--- config.mk ---
export PLATFORM = ihp-sg13g2
export DESIGN_NAME = instr_encoder_flat
export DESIGN_NICKNAME = d
export VERILOG_FILES = /design/src/rtl/instr_encoder_if.sv /design/src/rtl/instr_encoder.sv /design/src/flat_wrapper.sv
export SDC_FILE = /design/constraint.sdc
export NUM_CORES = 1
export LEC_CHECK = 0
export BUFFER_PORTS_ARGS = -buffer_cell sg13g2_buf_2
export CORE_MARGIN = 17
export CORE_UTILIZATION = 45
export CTS_CLUSTER_DIAMETER = 80
export DETAILED_ROUTE_END_ITERATION = 8
export HOLD_SLACK_MARGIN = 0.12
export PLACE_DENSITY = 0.73
export SETUP_SLACK_MARGIN = 0.02
export SLEW_MARGIN = 20
export SYNTH_ARGS = -nofsm -noshare
export SYNTH_HDL_FRONTEND = slang
export SYNTH_SLANG_ARGS = --single-unit
--- constraint.sdc ---
create_clock -name clk -period 2.3 [get_ports clk]
set_input_delay 0.345 -clock clk [delete_from_list [all_inputs] [get_ports clk]]
set_output_delay 0.345 -clock clk [all_outputs]
set_load 0.01 [all_outputs]
--- src/rtl/instr_encoder_if.sv ---
// instr_encoder_if: request/response bundle for the RISC-V instruction encoder.
//   request : in_valid/in_ready, in_fmt, in_rd, in_rs1, in_rs2, in_funct3, in_imm
//   response: out_valid/out_ready, out_instr, out_addr[ADDR_W]
//   sideband: addr_clr (reload address, clear error), imm_err (sticky error)
// slave modport is the encoder side; master is the producer/consumer side.
interface instr_encoder_if #(parameter int ADDR_W = 32);
  logic              in_valid;
  logic              in_ready;
  logic [1:0]        in_fmt;
  logic [4:0]        in_rd;
  logic [4:0]        in_rs1;
  logic [4:0]        in_rs2;
  logic [2:0]        in_funct3;
  logic [31:0]       in_imm;
  logic              out_valid;
  logic              out_ready;
  logic [31:0]       out_instr;
  logic [ADDR_W-1:0] out_addr;
  logic              addr_clr;
  logic              imm_err;

  modport slave (
    input  in_valid, in_fmt, in_rd, in_rs1, in_rs2, in_funct3, in_imm,
           out_ready, addr_clr,
    output in_ready, out_valid, out_instr, out_addr, imm_err
  );

  modport master (
    output in_valid, in_fmt, in_rd, in_rs1, in_rs2, in_funct3, in_imm,
           out_ready, addr_clr,
    input  in_ready, out_valid, out_instr, out_addr, imm_err
  );
endinterface

--- src/rtl/instr_encoder.sv ---
// instr_encoder: packs format/register fields/immediate into a RISC-V word
// (LOAD, ALU-I, STORE, AUIPC) and queues it in a 2-entry valid/ready FIFO.
// Each popped word advances a byte address counter by 4.
// Ports:
//   clk, rst   - clock, asynchronous active-high reset
//   bus        - instr_encoder_if.slave (request, response, addr_clr, imm_err)
// Parameters: ADDR_W (address width, wraps mod 2^ADDR_W), BASE_ADDR.
// Optional feature macro: IMM_RANGE_CHECK_EN - out-of-range immediates are
// handshaken but dropped, and set the sticky imm_err flag.
module instr_encoder #(
  parameter int                ADDR_W    = 32,
  parameter logic [ADDR_W-1:0] BASE_ADDR = '0
) (
  input logic            clk,
  input logic            rst,
  instr_encoder_if.slave bus
);

  typedef enum logic [1:0] {EMPTY, ONE, FULL} occ_t;

  occ_t              state;
  logic [31:0]       head_q, tail_q;
  logic              vld_q, rdy_q;
  logic [ADDR_W-1:0] addr_q;
  logic [31:0]       word;
  logic              push, pop, bad, enq;

  function automatic logic [31:0] enc(input logic [1:0] fmt, input logic [4:0] rd,
                                      input logic [4:0] rs1, input logic [4:0] rs2,
                                      input logic [2:0] f3, input logic [31:0] imm);
    logic [31:0] w;
    case (fmt)
      2'd0:    w = {imm[11:0], rs1, f3, rd, 7'b0000011};
      2'd1:    w = {imm[11:0], rs1, f3, rd, 7'b0010011};
      2'd2:    w = {imm[11:5], rs2, rs1, f3, imm[4:0], 7'b0100011};
      default: w = {imm[31:12], rd, 7'b0010111};
    endcase
    return w;
  endfunction

  always_comb begin
    word = enc(bus.in_fmt, bus.in_rd, bus.in_rs1, bus.in_rs2, bus.in_funct3, bus.in_imm);
    push = bus.in_valid && rdy_q;
    pop  = vld_q && bus.out_ready;
`ifdef IMM_RANGE_CHECK_EN
    // U needs low 12 bits clear; I/S need [31:11] to be a pure sign extension
    if (bus.in_fmt == 2'd3) bad = |bus.in_imm[11:0];
    else                    bad = !((&bus.in_imm[31:11]) || !(|bus.in_imm[31:11]));
`else
    bad = 1'b0;
`endif
    // a rejected request still completes its handshake, it just never lands
    enq = push && !bad;
  end

  // occupancy FSM; head_q is the FIFO head and drives out_instr directly
  always_ff @(posedge clk or posedge rst) begin
    if (rst) begin
      state  <= EMPTY;
      head_q <= '0;
      tail_q <= '0;
      vld_q  <= 1'b0;
      rdy_q  <= 1'b1;
    end else begin
      case (state)
        EMPTY: if (enq) begin
          head_q <= word;
          vld_q  <= 1'b1;
          state  <= ONE;
        end
        ONE: case ({enq, pop})
          2'b10: begin
            tail_q <= word;
            rdy_q  <= 1'b0;
            state  <= FULL;
          end
          2'b01: begin
            vld_q <= 1'b0;
            state <= EMPTY;
          end
          2'b11: head_q <= word;
          default: ;
        endcase
        FULL: if (pop) begin
          head_q <= tail_q;
          rdy_q  <= 1'b1;
          state  <= ONE;
        end
        default: begin
          vld_q <= 1'b0;
          rdy_q <= 1'b1;
          state <= EMPTY;
        end
      endcase
    end
  end

  // addr_clr has priority over the pop increment; wrap is natural overflow
  always_ff @(posedge clk or posedge rst) begin
    if (rst)               addr_q <= BASE_ADDR;
    else if (bus.addr_clr) addr_q <= BASE_ADDR;
    else if (pop)          addr_q <= addr_q + ADDR_W'(4);
  end

`ifdef IMM_RANGE_CHECK_EN
  logic err_q;
  always_ff @(posedge clk or posedge rst) begin
    if (rst)               err_q <= 1'b0;
    else if (bus.addr_clr) err_q <= 1'b0;
    else if (push && bad)  err_q <= 1'b1;
  end
  assign bus.imm_err = err_q;
`else
  assign bus.imm_err = 1'b0;
`endif

  assign bus.in_ready  = rdy_q;
  assign bus.out_valid = vld_q;
  assign bus.out_instr = head_q;
  assign bus.out_addr  = addr_q;

endmodule
--- src/flat_wrapper.sv ---
// flat-port wrapper written by rule: the top's interface ports become plain ports
module instr_encoder_flat 
#(
  parameter int                ADDR_W    = 32,
  parameter logic [ADDR_W-1:0] BASE_ADDR = '0
)
  (clk, rst, bus_in_valid, bus_in_fmt, bus_in_rd, bus_in_rs1, bus_in_rs2, bus_in_funct3, bus_in_imm, bus_out_ready, bus_addr_clr, bus_in_ready, bus_out_valid, bus_out_instr, bus_out_addr, bus_imm_err);
  instr_encoder_if #(.ADDR_W(ADDR_W)) bus_i ();
  input logic clk;
  input logic rst;
  input wire logic [$bits(bus_i.in_valid)-1:0] bus_in_valid;
  input wire logic [$bits(bus_i.in_fmt)-1:0] bus_in_fmt;
  input wire logic [$bits(bus_i.in_rd)-1:0] bus_in_rd;
  input wire logic [$bits(bus_i.in_rs1)-1:0] bus_in_rs1;
  input wire logic [$bits(bus_i.in_rs2)-1:0] bus_in_rs2;
  input wire logic [$bits(bus_i.in_funct3)-1:0] bus_in_funct3;
  input wire logic [$bits(bus_i.in_imm)-1:0] bus_in_imm;
  input wire logic [$bits(bus_i.out_ready)-1:0] bus_out_ready;
  input wire logic [$bits(bus_i.addr_clr)-1:0] bus_addr_clr;
  output wire logic [$bits(bus_i.in_ready)-1:0] bus_in_ready;
  output wire logic [$bits(bus_i.out_valid)-1:0] bus_out_valid;
  output wire logic [$bits(bus_i.out_instr)-1:0] bus_out_instr;
  output wire logic [$bits(bus_i.out_addr)-1:0] bus_out_addr;
  output wire logic [$bits(bus_i.imm_err)-1:0] bus_imm_err;
  assign bus_i.in_valid = bus_in_valid;
  assign bus_i.in_fmt = bus_in_fmt;
  assign bus_i.in_rd = bus_in_rd;
  assign bus_i.in_rs1 = bus_in_rs1;
  assign bus_i.in_rs2 = bus_in_rs2;
  assign bus_i.in_funct3 = bus_in_funct3;
  assign bus_i.in_imm = bus_in_imm;
  assign bus_i.out_ready = bus_out_ready;
  assign bus_i.addr_clr = bus_addr_clr;
  assign bus_in_ready = bus_i.in_ready;
  assign bus_out_valid = bus_i.out_valid;
  assign bus_out_instr = bus_i.out_instr;
  assign bus_out_addr = bus_i.out_addr;
  assign bus_imm_err = bus_i.imm_err;
  instr_encoder #(.ADDR_W(ADDR_W), .BASE_ADDR(BASE_ADDR)) u_core (.clk(clk), .rst(rst), .bus(bus_i));
endmodule
==> results of run 1 <==
sequential cells by signal, indices dropped and copies added, names as in the netlist:
name,count
u_core.bus.out_addr,30
u_core.bus.out_instr,29
u_core.tail_q,29
u_core.state,2
u_core.bus.in_ready,1
u_core.bus.out_valid,1
metrics by stage:
step	power (mW)	setup WS (ns)
after floorplan	3.15	0.159
after global placement	3.45	0.722
after detailed placement	3.48	0.679
after CTS	4.41	0.771
after global routing	4.54	0.636
final	4.37	0.777
Yosys cell counts (2+ instances only):
library cell  instances  share of area [%]
a21oi_1              46                5.0
and2_1                5               0.55
and3_1                2               0.31
buf_1                24                2.1
buf_2                10                1.1
buf_8                 3               0.85
dfrbpq_1             92                 54
inv_1                 6               0.39
mux2_1               46                 10
nand2_1              21                1.8
nand2b_1             26                2.8
nand3_1              16                1.7
nand4_1              12                1.6
nor2_1               72                6.3
nor2b_1               6               0.66
nor3_2                2               0.39
nor4_2                3               0.79
o21ai_1              32                3.5
xnor2_1               5               0.87
xor2_1               24                4.2
layout make-up:
class	count	area (sq um)	share of cell area, %
inverter	6	32.7	0.333
clock buffer	17	392	3.99
multi-input combinational	322	3420	34.8
timing repair buffer	165	1410	14.4
clock inverter	4	21.8	0.222
sequential	92	4510	45.9
tie	5	36.3	0.369
routing by layer:
| layer | GRT usage (%) | share of wire (%) | up-vias |
|---|---|---|---|
| Metal1 | - | - | 1910 |
| Metal2 | 17.5 | 51 | 1540 |
| Metal3 | 12.3 | 47 | 37 |
| Metal4 | 0 | 1.1 | 0 |
| Metal5 | 0 | 0 | - |
cell families after synthesis:
group                  after synthesis  share of synthesized area [%]
AND/OR/NAND/NOR                    168                           17.4
flip-flops                          92                           54.3
AO/OA/AOI/OAI                       79                           8.68
multiplexers                        46                           10.1
buffers and inverters               43                           4.44
XOR/XNOR                            29                           5.07
other                                1                         0.0874
final timing paths:
| check | slack (ns) | start | cells after the start | to |
|---|---|---|---|---|
| setup / recovery | 0.78 | u_core.bus.out_addr[4] | 6 | u_core.bus.out_addr[24] |
| hold / removal | 0.17 | bus_addr_clr | 2 | u_core.bus.out_addr[19] |
| setup reg to reg | 0.78 | u_core.bus.out_addr[4] | 6 | u_core.bus.out_addr[24] |
| hold reg to reg | 0.29 | u_core.tail_q[1] | 1 | u_core.tail_q[1] |
| max in group asynchronous | 1.29 | rst | 5 | u_core.bus.out_instr[17] |
| min in group asynchronous | 0.29 | rst | 2 | u_core.bus.out_instr[1] |
power breakdown:
part	total, mW	switching, mW	internal, mW
sequential	2.84	0.149	2.70
combinational	0.599	0.282	0.317
clock	0.925	0.394	0.530
total	4.37	0.825	3.54
worst max-delay path, cell delays in order, from the launching register on:
cell and delay [ns]:
dfrbpq_1 0.24, nand4_1 0.31, nor3_2 0.30, buf_1 0.22, nand4_1 0.15, xor2_1 0.13
nor2_1 0.06
==> flow_summary_export.csv, run 1 <==
group,metric,value,unit
run_status,outcome,"finished, violations left",
run_status,violations,"fanout limit",
global_routing,overflow,0,
synth,synth.avg_cell_area,18.1,sq um
timing,whs,0.172,ns
synth,syn_inst,458,
drt,vias,3487,
clock_tree,cts_resized,0,
cells_and_area,final_cell_mix,"buf_2 (119), dfrbpq_1 (92), nor2_1 (72)",
timing,post-route-period-util,66.2,%
timing,slew_viol_final,0,
cells_and_area,fillers,991,
timing,setup_viol_count_final,0,
drt,first_pass_iters,4,
clock_tree,ctsHoldBuffers,0,
global_routing,grt_max_degree,17,
cells_and_area,drive_gt1_share,23.2,%
cells_and_area,areaGrowthSynthToFinish,18.3,%
critical_path,crit_fanout,8,
drt,drt-total-wl,15700,um
timing,fin_crit,1.52,ns
global_routing,grt_pass1_vias,3646,
drt,drc,0,
drt,dr_wl_metal3,7450,um
pwr,power.leakage,563,nW
clock_tree,cts_root_buf,"buf_4",
placed_design,portBuffers,118,
flow_run,drv_cap,0,
drt,drt-metal2-wl,8100,um
clock_tree,cts_setup_buffers,0,
global_routing,grt_pass1_wl,24000,um
synth,synth.ff_latch_count,92,
clock_tree,cts_tree,"built",
cells_and_area,fin_area,9820,sq um
clock_tree,clockBufferDepth,2,
clock_tree,clock-sinks,92,
timing,fmax,657,MHz
synth,synth_area,8300,sq um
drt,metal4WireLength,180,um
floorplanning,core_area,17900,sq um
critical_path,cp-start-kind,"register",
clock_tree,path_clk_slew,0.04,ns
drt,viasPerCell,5.71,
floorplanning,nWellTaps,0,
timing,drv_fanout,1,
clock_tree,insertion_delay,0.34,ns
cells_and_area,num_antenna_cells,0,
pwr,power.density,445,nW/um^2
synth,yosysWarningCount,1,
floorplanning,die_area,28800,sq um
placed_design,dp_hpwl,12600,um
drt,antenna_left,0,
floorplanning,initial_utilization,46.4,%
timing,finalHoldViolations,0,
clock_tree,htreeDepth,4,
synth,ys_seq_area_share,54.3,%
cells_and_area,utilization,54.8,%
global_routing,gr-usage-all-layers,7.32,%
floorplanning,io_pins,124,
timing,slew_headroom,86.9,%
timing,final.setup.tns,0,ns
timing,rsz0062_at_grt,"false",
critical_path,end_kind,"register",
placed_design,place_area,9410,sq um
placed_design,placedCellCount,590,
drt,initialDrtViolationCount,116,
timing,worstMarginPinSlew,0.328,ns
timing,fin_skew,0.00280,ns
cells_and_area,fin_cells,611,
cells_and_area,final_common_cell,"buf_2",
drt,wl_per_cell,25.7,um
pwr,vdd_drop_max,0.00512,V
floorplanning,placement_rows,35,
min_path,hold_class,"in2reg",
synth,dominantRegCellSynth,"dfrbpq_1",
synth,ys_types,25,
floorplanning,dieHeight,170,um
cells_and_area,nets,666,
critical_path,arrival,1.74,ns
floorplanning,dieWidth,170,um
clock_tree,cts_buffers,17,
global_routing,antenna_found_initial,0,
placed_design,gp_congestion,0.581,
critical_path,worstPathRequired,2.51,ns
critical_path,critPathKind,"reg2reg",
Power figures use the tool's default switching activity.
==> run 2, diff against run 1 <==
Settings changed: PLACE_DENSITY 0.73 to 0.7.
Clock period 2.3 ns to 1.5 ns, I/O delays scaled along.
==> flow_summary_export.csv, run 2 (synthesis results as in run 1) <==
group,metric,value,unit
cells_and_area,areaGrowthSynthToFinish,20.6,%
floorplanning,die_area,28800,sq um
timing,worstMarginPinSlew,0.237,ns
cells_and_area,num_antenna_cells,0,
critical_path,crit_fanout,8,
run_status,violations,"fanout limit",
timing,setup_viol_count_final,0,
drt,wl_per_cell,25.0,um
clock_tree,cts_setup_buffers,0,
cells_and_area,drive_gt1_share,24.2,%
clock_tree,clock-sinks,92,
pwr,power,6.68,mW
pwr,power.leakage,558,nW
clock_tree,insertion_delay,0.33,ns
timing,final.setup.tns,0,ns
timing,fin_crit,1.38,ns
timing,fmax,724,MHz
placed_design,place_area,9550,sq um
flow_run,drv_cap,0,
floorplanning,placement_rows,35,
floorplanning,core_area,17900,sq um
cells_and_area,final_common_cell,"buf_2",
clock_tree,htreeDepth,4,
timing,slew_headroom,90.5,%
clock_tree,cts_tree,"built",
run_status,outcome,"finished, violations left",
floorplanning,initial_utilization,46.4,%
critical_path,end_kind,"register",
drt,initialDrtViolationCount,143,
global_routing,antenna_found_initial,0,
global_routing,overflow,0,
clock_tree,clockBufferDepth,2,
critical_path,arrival,1.59,ns
floorplanning,io_pins,124,
global_routing,grt_max_degree,17,
floorplanning,dieWidth,170,um
drt,drc,0,
placed_design,pre_cts_ws,0.138,ns
timing,setup_slack,0.119,ns
timing,fin_skew,0.00348,ns
global_routing,grt_pass1_wl,24400,um
min_path,hold_class,"in2async",
drt,viasPerCell,5.71,
clock_tree,path_clk_slew,0.03,ns
placed_design,portBuffers,118,
critical_path,rr_worst_depth,7,
cells_and_area,final_cell_mix,"buf_2 (123), dfrbpq_1 (92), nor2_1 (72)",
drt,first_pass_iters,4,
global_routing,grt_pass1_vias,3738,
timing,post-route-period-util,92.1,%
timing,drv_fanout,1,
drt,antenna_left,0,
drt,drt-total-wl,15600,um
clock_tree,cts_buffers,17,
placed_design,dp_hpwl,12600,um
floorplanning,nWellTaps,0,
clock_tree,cts_root_buf,"buf_4",
cells_and_area,utilization,55.9,%
critical_path,critPathKind,"in2reg",
clock_tree,cts_resized,0,
floorplanning,dieHeight,170,um
cells_and_area,nets,682,
critical_path,cp-start-kind,"primary input",
pwr,power.density,668,nW/um^2
global_routing,gr-usage-all-layers,7.33,%
timing,rsz0062_at_grt,"false",
timing,slew_viol_final,0,
cells_and_area,largest_register_ffs,30,
cells_and_area,fin_area,10000,sq um
critical_path,worstPathRequired,1.71,ns
drt,vias,3582,
pwr,vdd_drop_max,0.00871,V
placed_design,gp_congestion,0.580,
timing,finalHoldViolations,0,
## run 2: cell count changes in the layout (fill, tap and decap cells not counted)
cell           before  now
buf_1              46   50
buf_2             119  123
buf_4               1    6
dlygate4sd3_1       0    3
inv_1              10    9
inv_2               0    1
## run 2: worst max-delay path, stage by stage
cell and delay, ns:
dlygate4sd3_1 0.35, buf_2 0.10, nand4_1 0.12, buf_1 0.17, nor3_2 0.11, buf_1 0.17
nand4_1 0.15, xor2_1 0.13, nor2_1 0.06
## run 2: per-layer routing
layer	global-route usage (%)	part of all wire [%]	routed length, um
Metal2	17.8	54	8430
Metal3	12.1	46	7130
Metal4	0	0.52	82
Metal5	0	0	0
## run 2: layout make-up
class,count,area [sq um]
Tie cell,5,36.3
Inverter,6,34.5
Clock inverter,4,21.8
Timing Repair Buffer,181,1600
Multi-Input combinational cell,322,3420
Fill cell,957,7900
Clock buffer,17,392
Sequential cell,92,4510
## run 2: worst paths after layout
kind	start	to	slack, ns
min in group clk	bus_in_valid	u_core.bus.in_ready	0.17
setup / recovery	bus_out_ready	u_core.bus.out_addr[28]	0.12
setup reg to reg	u_core.bus.out_valid	u_core.bus.out_addr[28]	0.19
hold / removal	rst	u_core.tail_q[15]	0.15
hold reg to reg	u_core.tail_q[1]	u_core.tail_q[1]	0.29
max in group asynchronous	rst	u_core.bus.out_addr[13]	0.90
## run 2: power breakdown
group	total, mW	internal (mW)	switching, mW
Clock	1.40	0.811	0.589
Sequential	4.35	4.13	0.220
Combinational	0.928	0.494	0.434
## run 2: metrics by stage
| stage | instances | hold slack, ns |
|---|---|---|
| floorplan | 462 | 0.263 |
| global placement | 603 | 0.273 |
| detailed placement | 603 | 0.280 |
| CTS | 626 | 0.123 |
| global route | 627 | 0.131 |
| finish | 627 | 0.146 |
## run 2: timing repair
| action | in CTS | in global routing |
|---|---|---|
| setup endpoints to repair | 0 | 1 |
| endpoints found under the hold margin | 4 | 1 |
| hold buffers | 2 | 1 |
==> run 3, diff against run 2 <==
Settings changed: REMOVE_ABC_BUFFERS set to 1.
==> flow_summary_export.csv, run 3 (synthesis results as in run 1) <==
group,metric,value,unit
timing,worstMarginPinSlew,0.291,ns
clock_tree,clockBufferDepth,2,
cells_and_area,final_common_cell,"buf_2",
cells_and_area,drive_gt1_share,24.3,%
cells_and_area,utilization,55.7,%
clock_tree,htreeDepth,4,
timing,rsz0062_at_grt,"false",
floorplanning,die_area,28800,sq um
drt,antenna_left,0,
global_routing,grt_pass1_vias,3912,
drt,metal4WireLength,123,um
cells_and_area,largest_register_ffs,30,
floorplanning,placement_rows,35,
pwr,power.density,669,nW/um^2
timing,post-route-period-util,88.7,%
critical_path,worstPathRequired,1.71,ns
global_routing,overflow,0,
clock_tree,cts_setup_buffers,0,
clock_tree,cts_tree,"built",
timing,setup_viol_count_final,0,
clock_tree,cts_root_buf,"buf_4",
clock_tree,path_clk_slew,0.03,ns
floorplanning,io_pins,124,
critical_path,cp-start-kind,"register",
critical_path,crit_fanout,7,
drt,initialDrtViolationCount,140,
pwr,power,6.68,mW
timing,finalHoldViolations,0,
drt,drc,0,
timing,fmax,751,MHz
floorplanning,dieWidth,170,um
cells_and_area,fin_cells,625,
drt,routed.top_layer,"Metal4",
cells_and_area,nets,680,
pwr,power.leakage,556,nW
placed_design,dp_hpwl,12800,um
drt,vias,3576,
floorplanning,nWellTaps,0,
clock_tree,clock-sinks,92,
placed_design,gp_congestion,0.562,
floorplanning,dieHeight,170,um
pwr,vdd_drop_max,0.00577,V
drt,dr_wl_metal3,7430,um
timing,setup_slack,0.169,ns
timing,drv_fanout,1,
drt,wl_per_cell,25.4,um
min_path,hold_class,"in2reg",
drt,drt-total-wl,15900,um
placed_design,pre_cts_ws,0.127,ns
global_routing,grt_max_degree,17,
run_status,outcome,"finished, violations left",
timing,slew_viol_final,0,
critical_path,critPathKind,"reg2reg",
placed_design,portBuffers,118,
cells_and_area,num_antenna_cells,0,
clock_tree,cts_resized,0,
placed_design,placedCellCount,602,
global_routing,antenna_found_initial,0,
global_routing,gr-usage-all-layers,7.59,%
timing,fin_skew,0.00283,ns
cells_and_area,final_cell_mix,"buf_2 (127), dfrbpq_1 (92), nor2_1 (72)",
floorplanning,initial_utilization,46.4,%
timing,final.setup.tns,0,ns
timing,slew_headroom,88.4,%
drt,viasPerCell,5.72,
flow_run,drv_cap,0,
cells_and_area,areaGrowthSynthToFinish,20.2,%
run_status,violations,"fanout limit",
critical_path,end_kind,"register",
clock_tree,cts_buffers,17,
critical_path,arrival,1.54,ns
floorplanning,core_area,17900,sq um
timing,fin_crit,1.33,ns
drt,first_pass_iters,4,
global_routing,grt_pass1_wl,25300,um
clock_tree,insertion_delay,0.33,ns
drt,drt-metal2-wl,8310,um
==> run 3: cell types whose count changed in the layout (fill, tap and decap cells not counted) <==
cell           previous run  this run
inv_1                     9        10
buf_1                    50        48
inv_2                     1         0
dlygate4sd3_1             3         2
buf_2                   123       127
buf_8                    16        17
buf_4                     6         2
==> run 3: power by group <==
group	internal [mW]	switching, mW
logic	0.492	0.434
registers	4.13	0.220
clock network	0.811	0.585
==> run 3: what timing repair did <==
item,4_1_cts,5_1_grt
endpoints found under the setup margin,0,0
hold buffers,2,0
hold endpoints to repair,3,0
==> run 3: area by class of cell <==
type / instances / area, sq um
multi-input cells: 322 / 3420
repair buffers: 179 / 1570
fillers: 980 / 7930
clock buffers: 17 / 392
clock inverters: 4 / 21.8
inverters: 6 / 32.7
flip-flops and latches: 92 / 4510
tie cells: 5 / 36.3
==> run 3: final timing paths <==
path                                      endpoint                 start  slack, ns  cells past startpoint
max                        u_core.bus.out_addr[23]  u_core.bus.out_valid       0.17                      7
min                           u_core.bus.out_valid         bus_out_ready       0.15                      3
max reg2reg                u_core.bus.out_addr[23]  u_core.bus.out_valid       0.17                      7
min reg2reg                      u_core.tail_q[21]     u_core.tail_q[21]       0.28                      2
max in group asynchronous         u_core.tail_q[2]                   rst       0.80                      4
min in group asynchronous  u_core.bus.out_addr[19]                   rst       0.35                      3
==> run 3: critical path, cell delays in order, from the launching register on <==
cell	delay (ns)
dfrbpq_1	0.24
nand4_1	0.13
buf_1	0.16
nor3_2	0.19
buf_2	0.16
nand4_1	0.14
xor2_1	0.13
nor2_1	0.05
==> run 3: through the flow <==
stage / cell area, sq um / hold WS [ns]
6_report: 9980 / 0.150
5_1_grt: 9980 / 0.144
4_1_cts: 9980 / 0.137
3_5_place_dp: 9530 / 0.278
3_3_place_gp: 9530 / 0.272
2_1_floorplan: 7990 / 0.263
==> run 3: per-layer routing <==
layer | vias to the layer above | track usage (%)
Metal5 | - | 0
Metal4 | 0 | 0.126
Metal3 | 16 | 12.8
Metal2 | 1619 | 18.0
Metal1 | 1941 | -
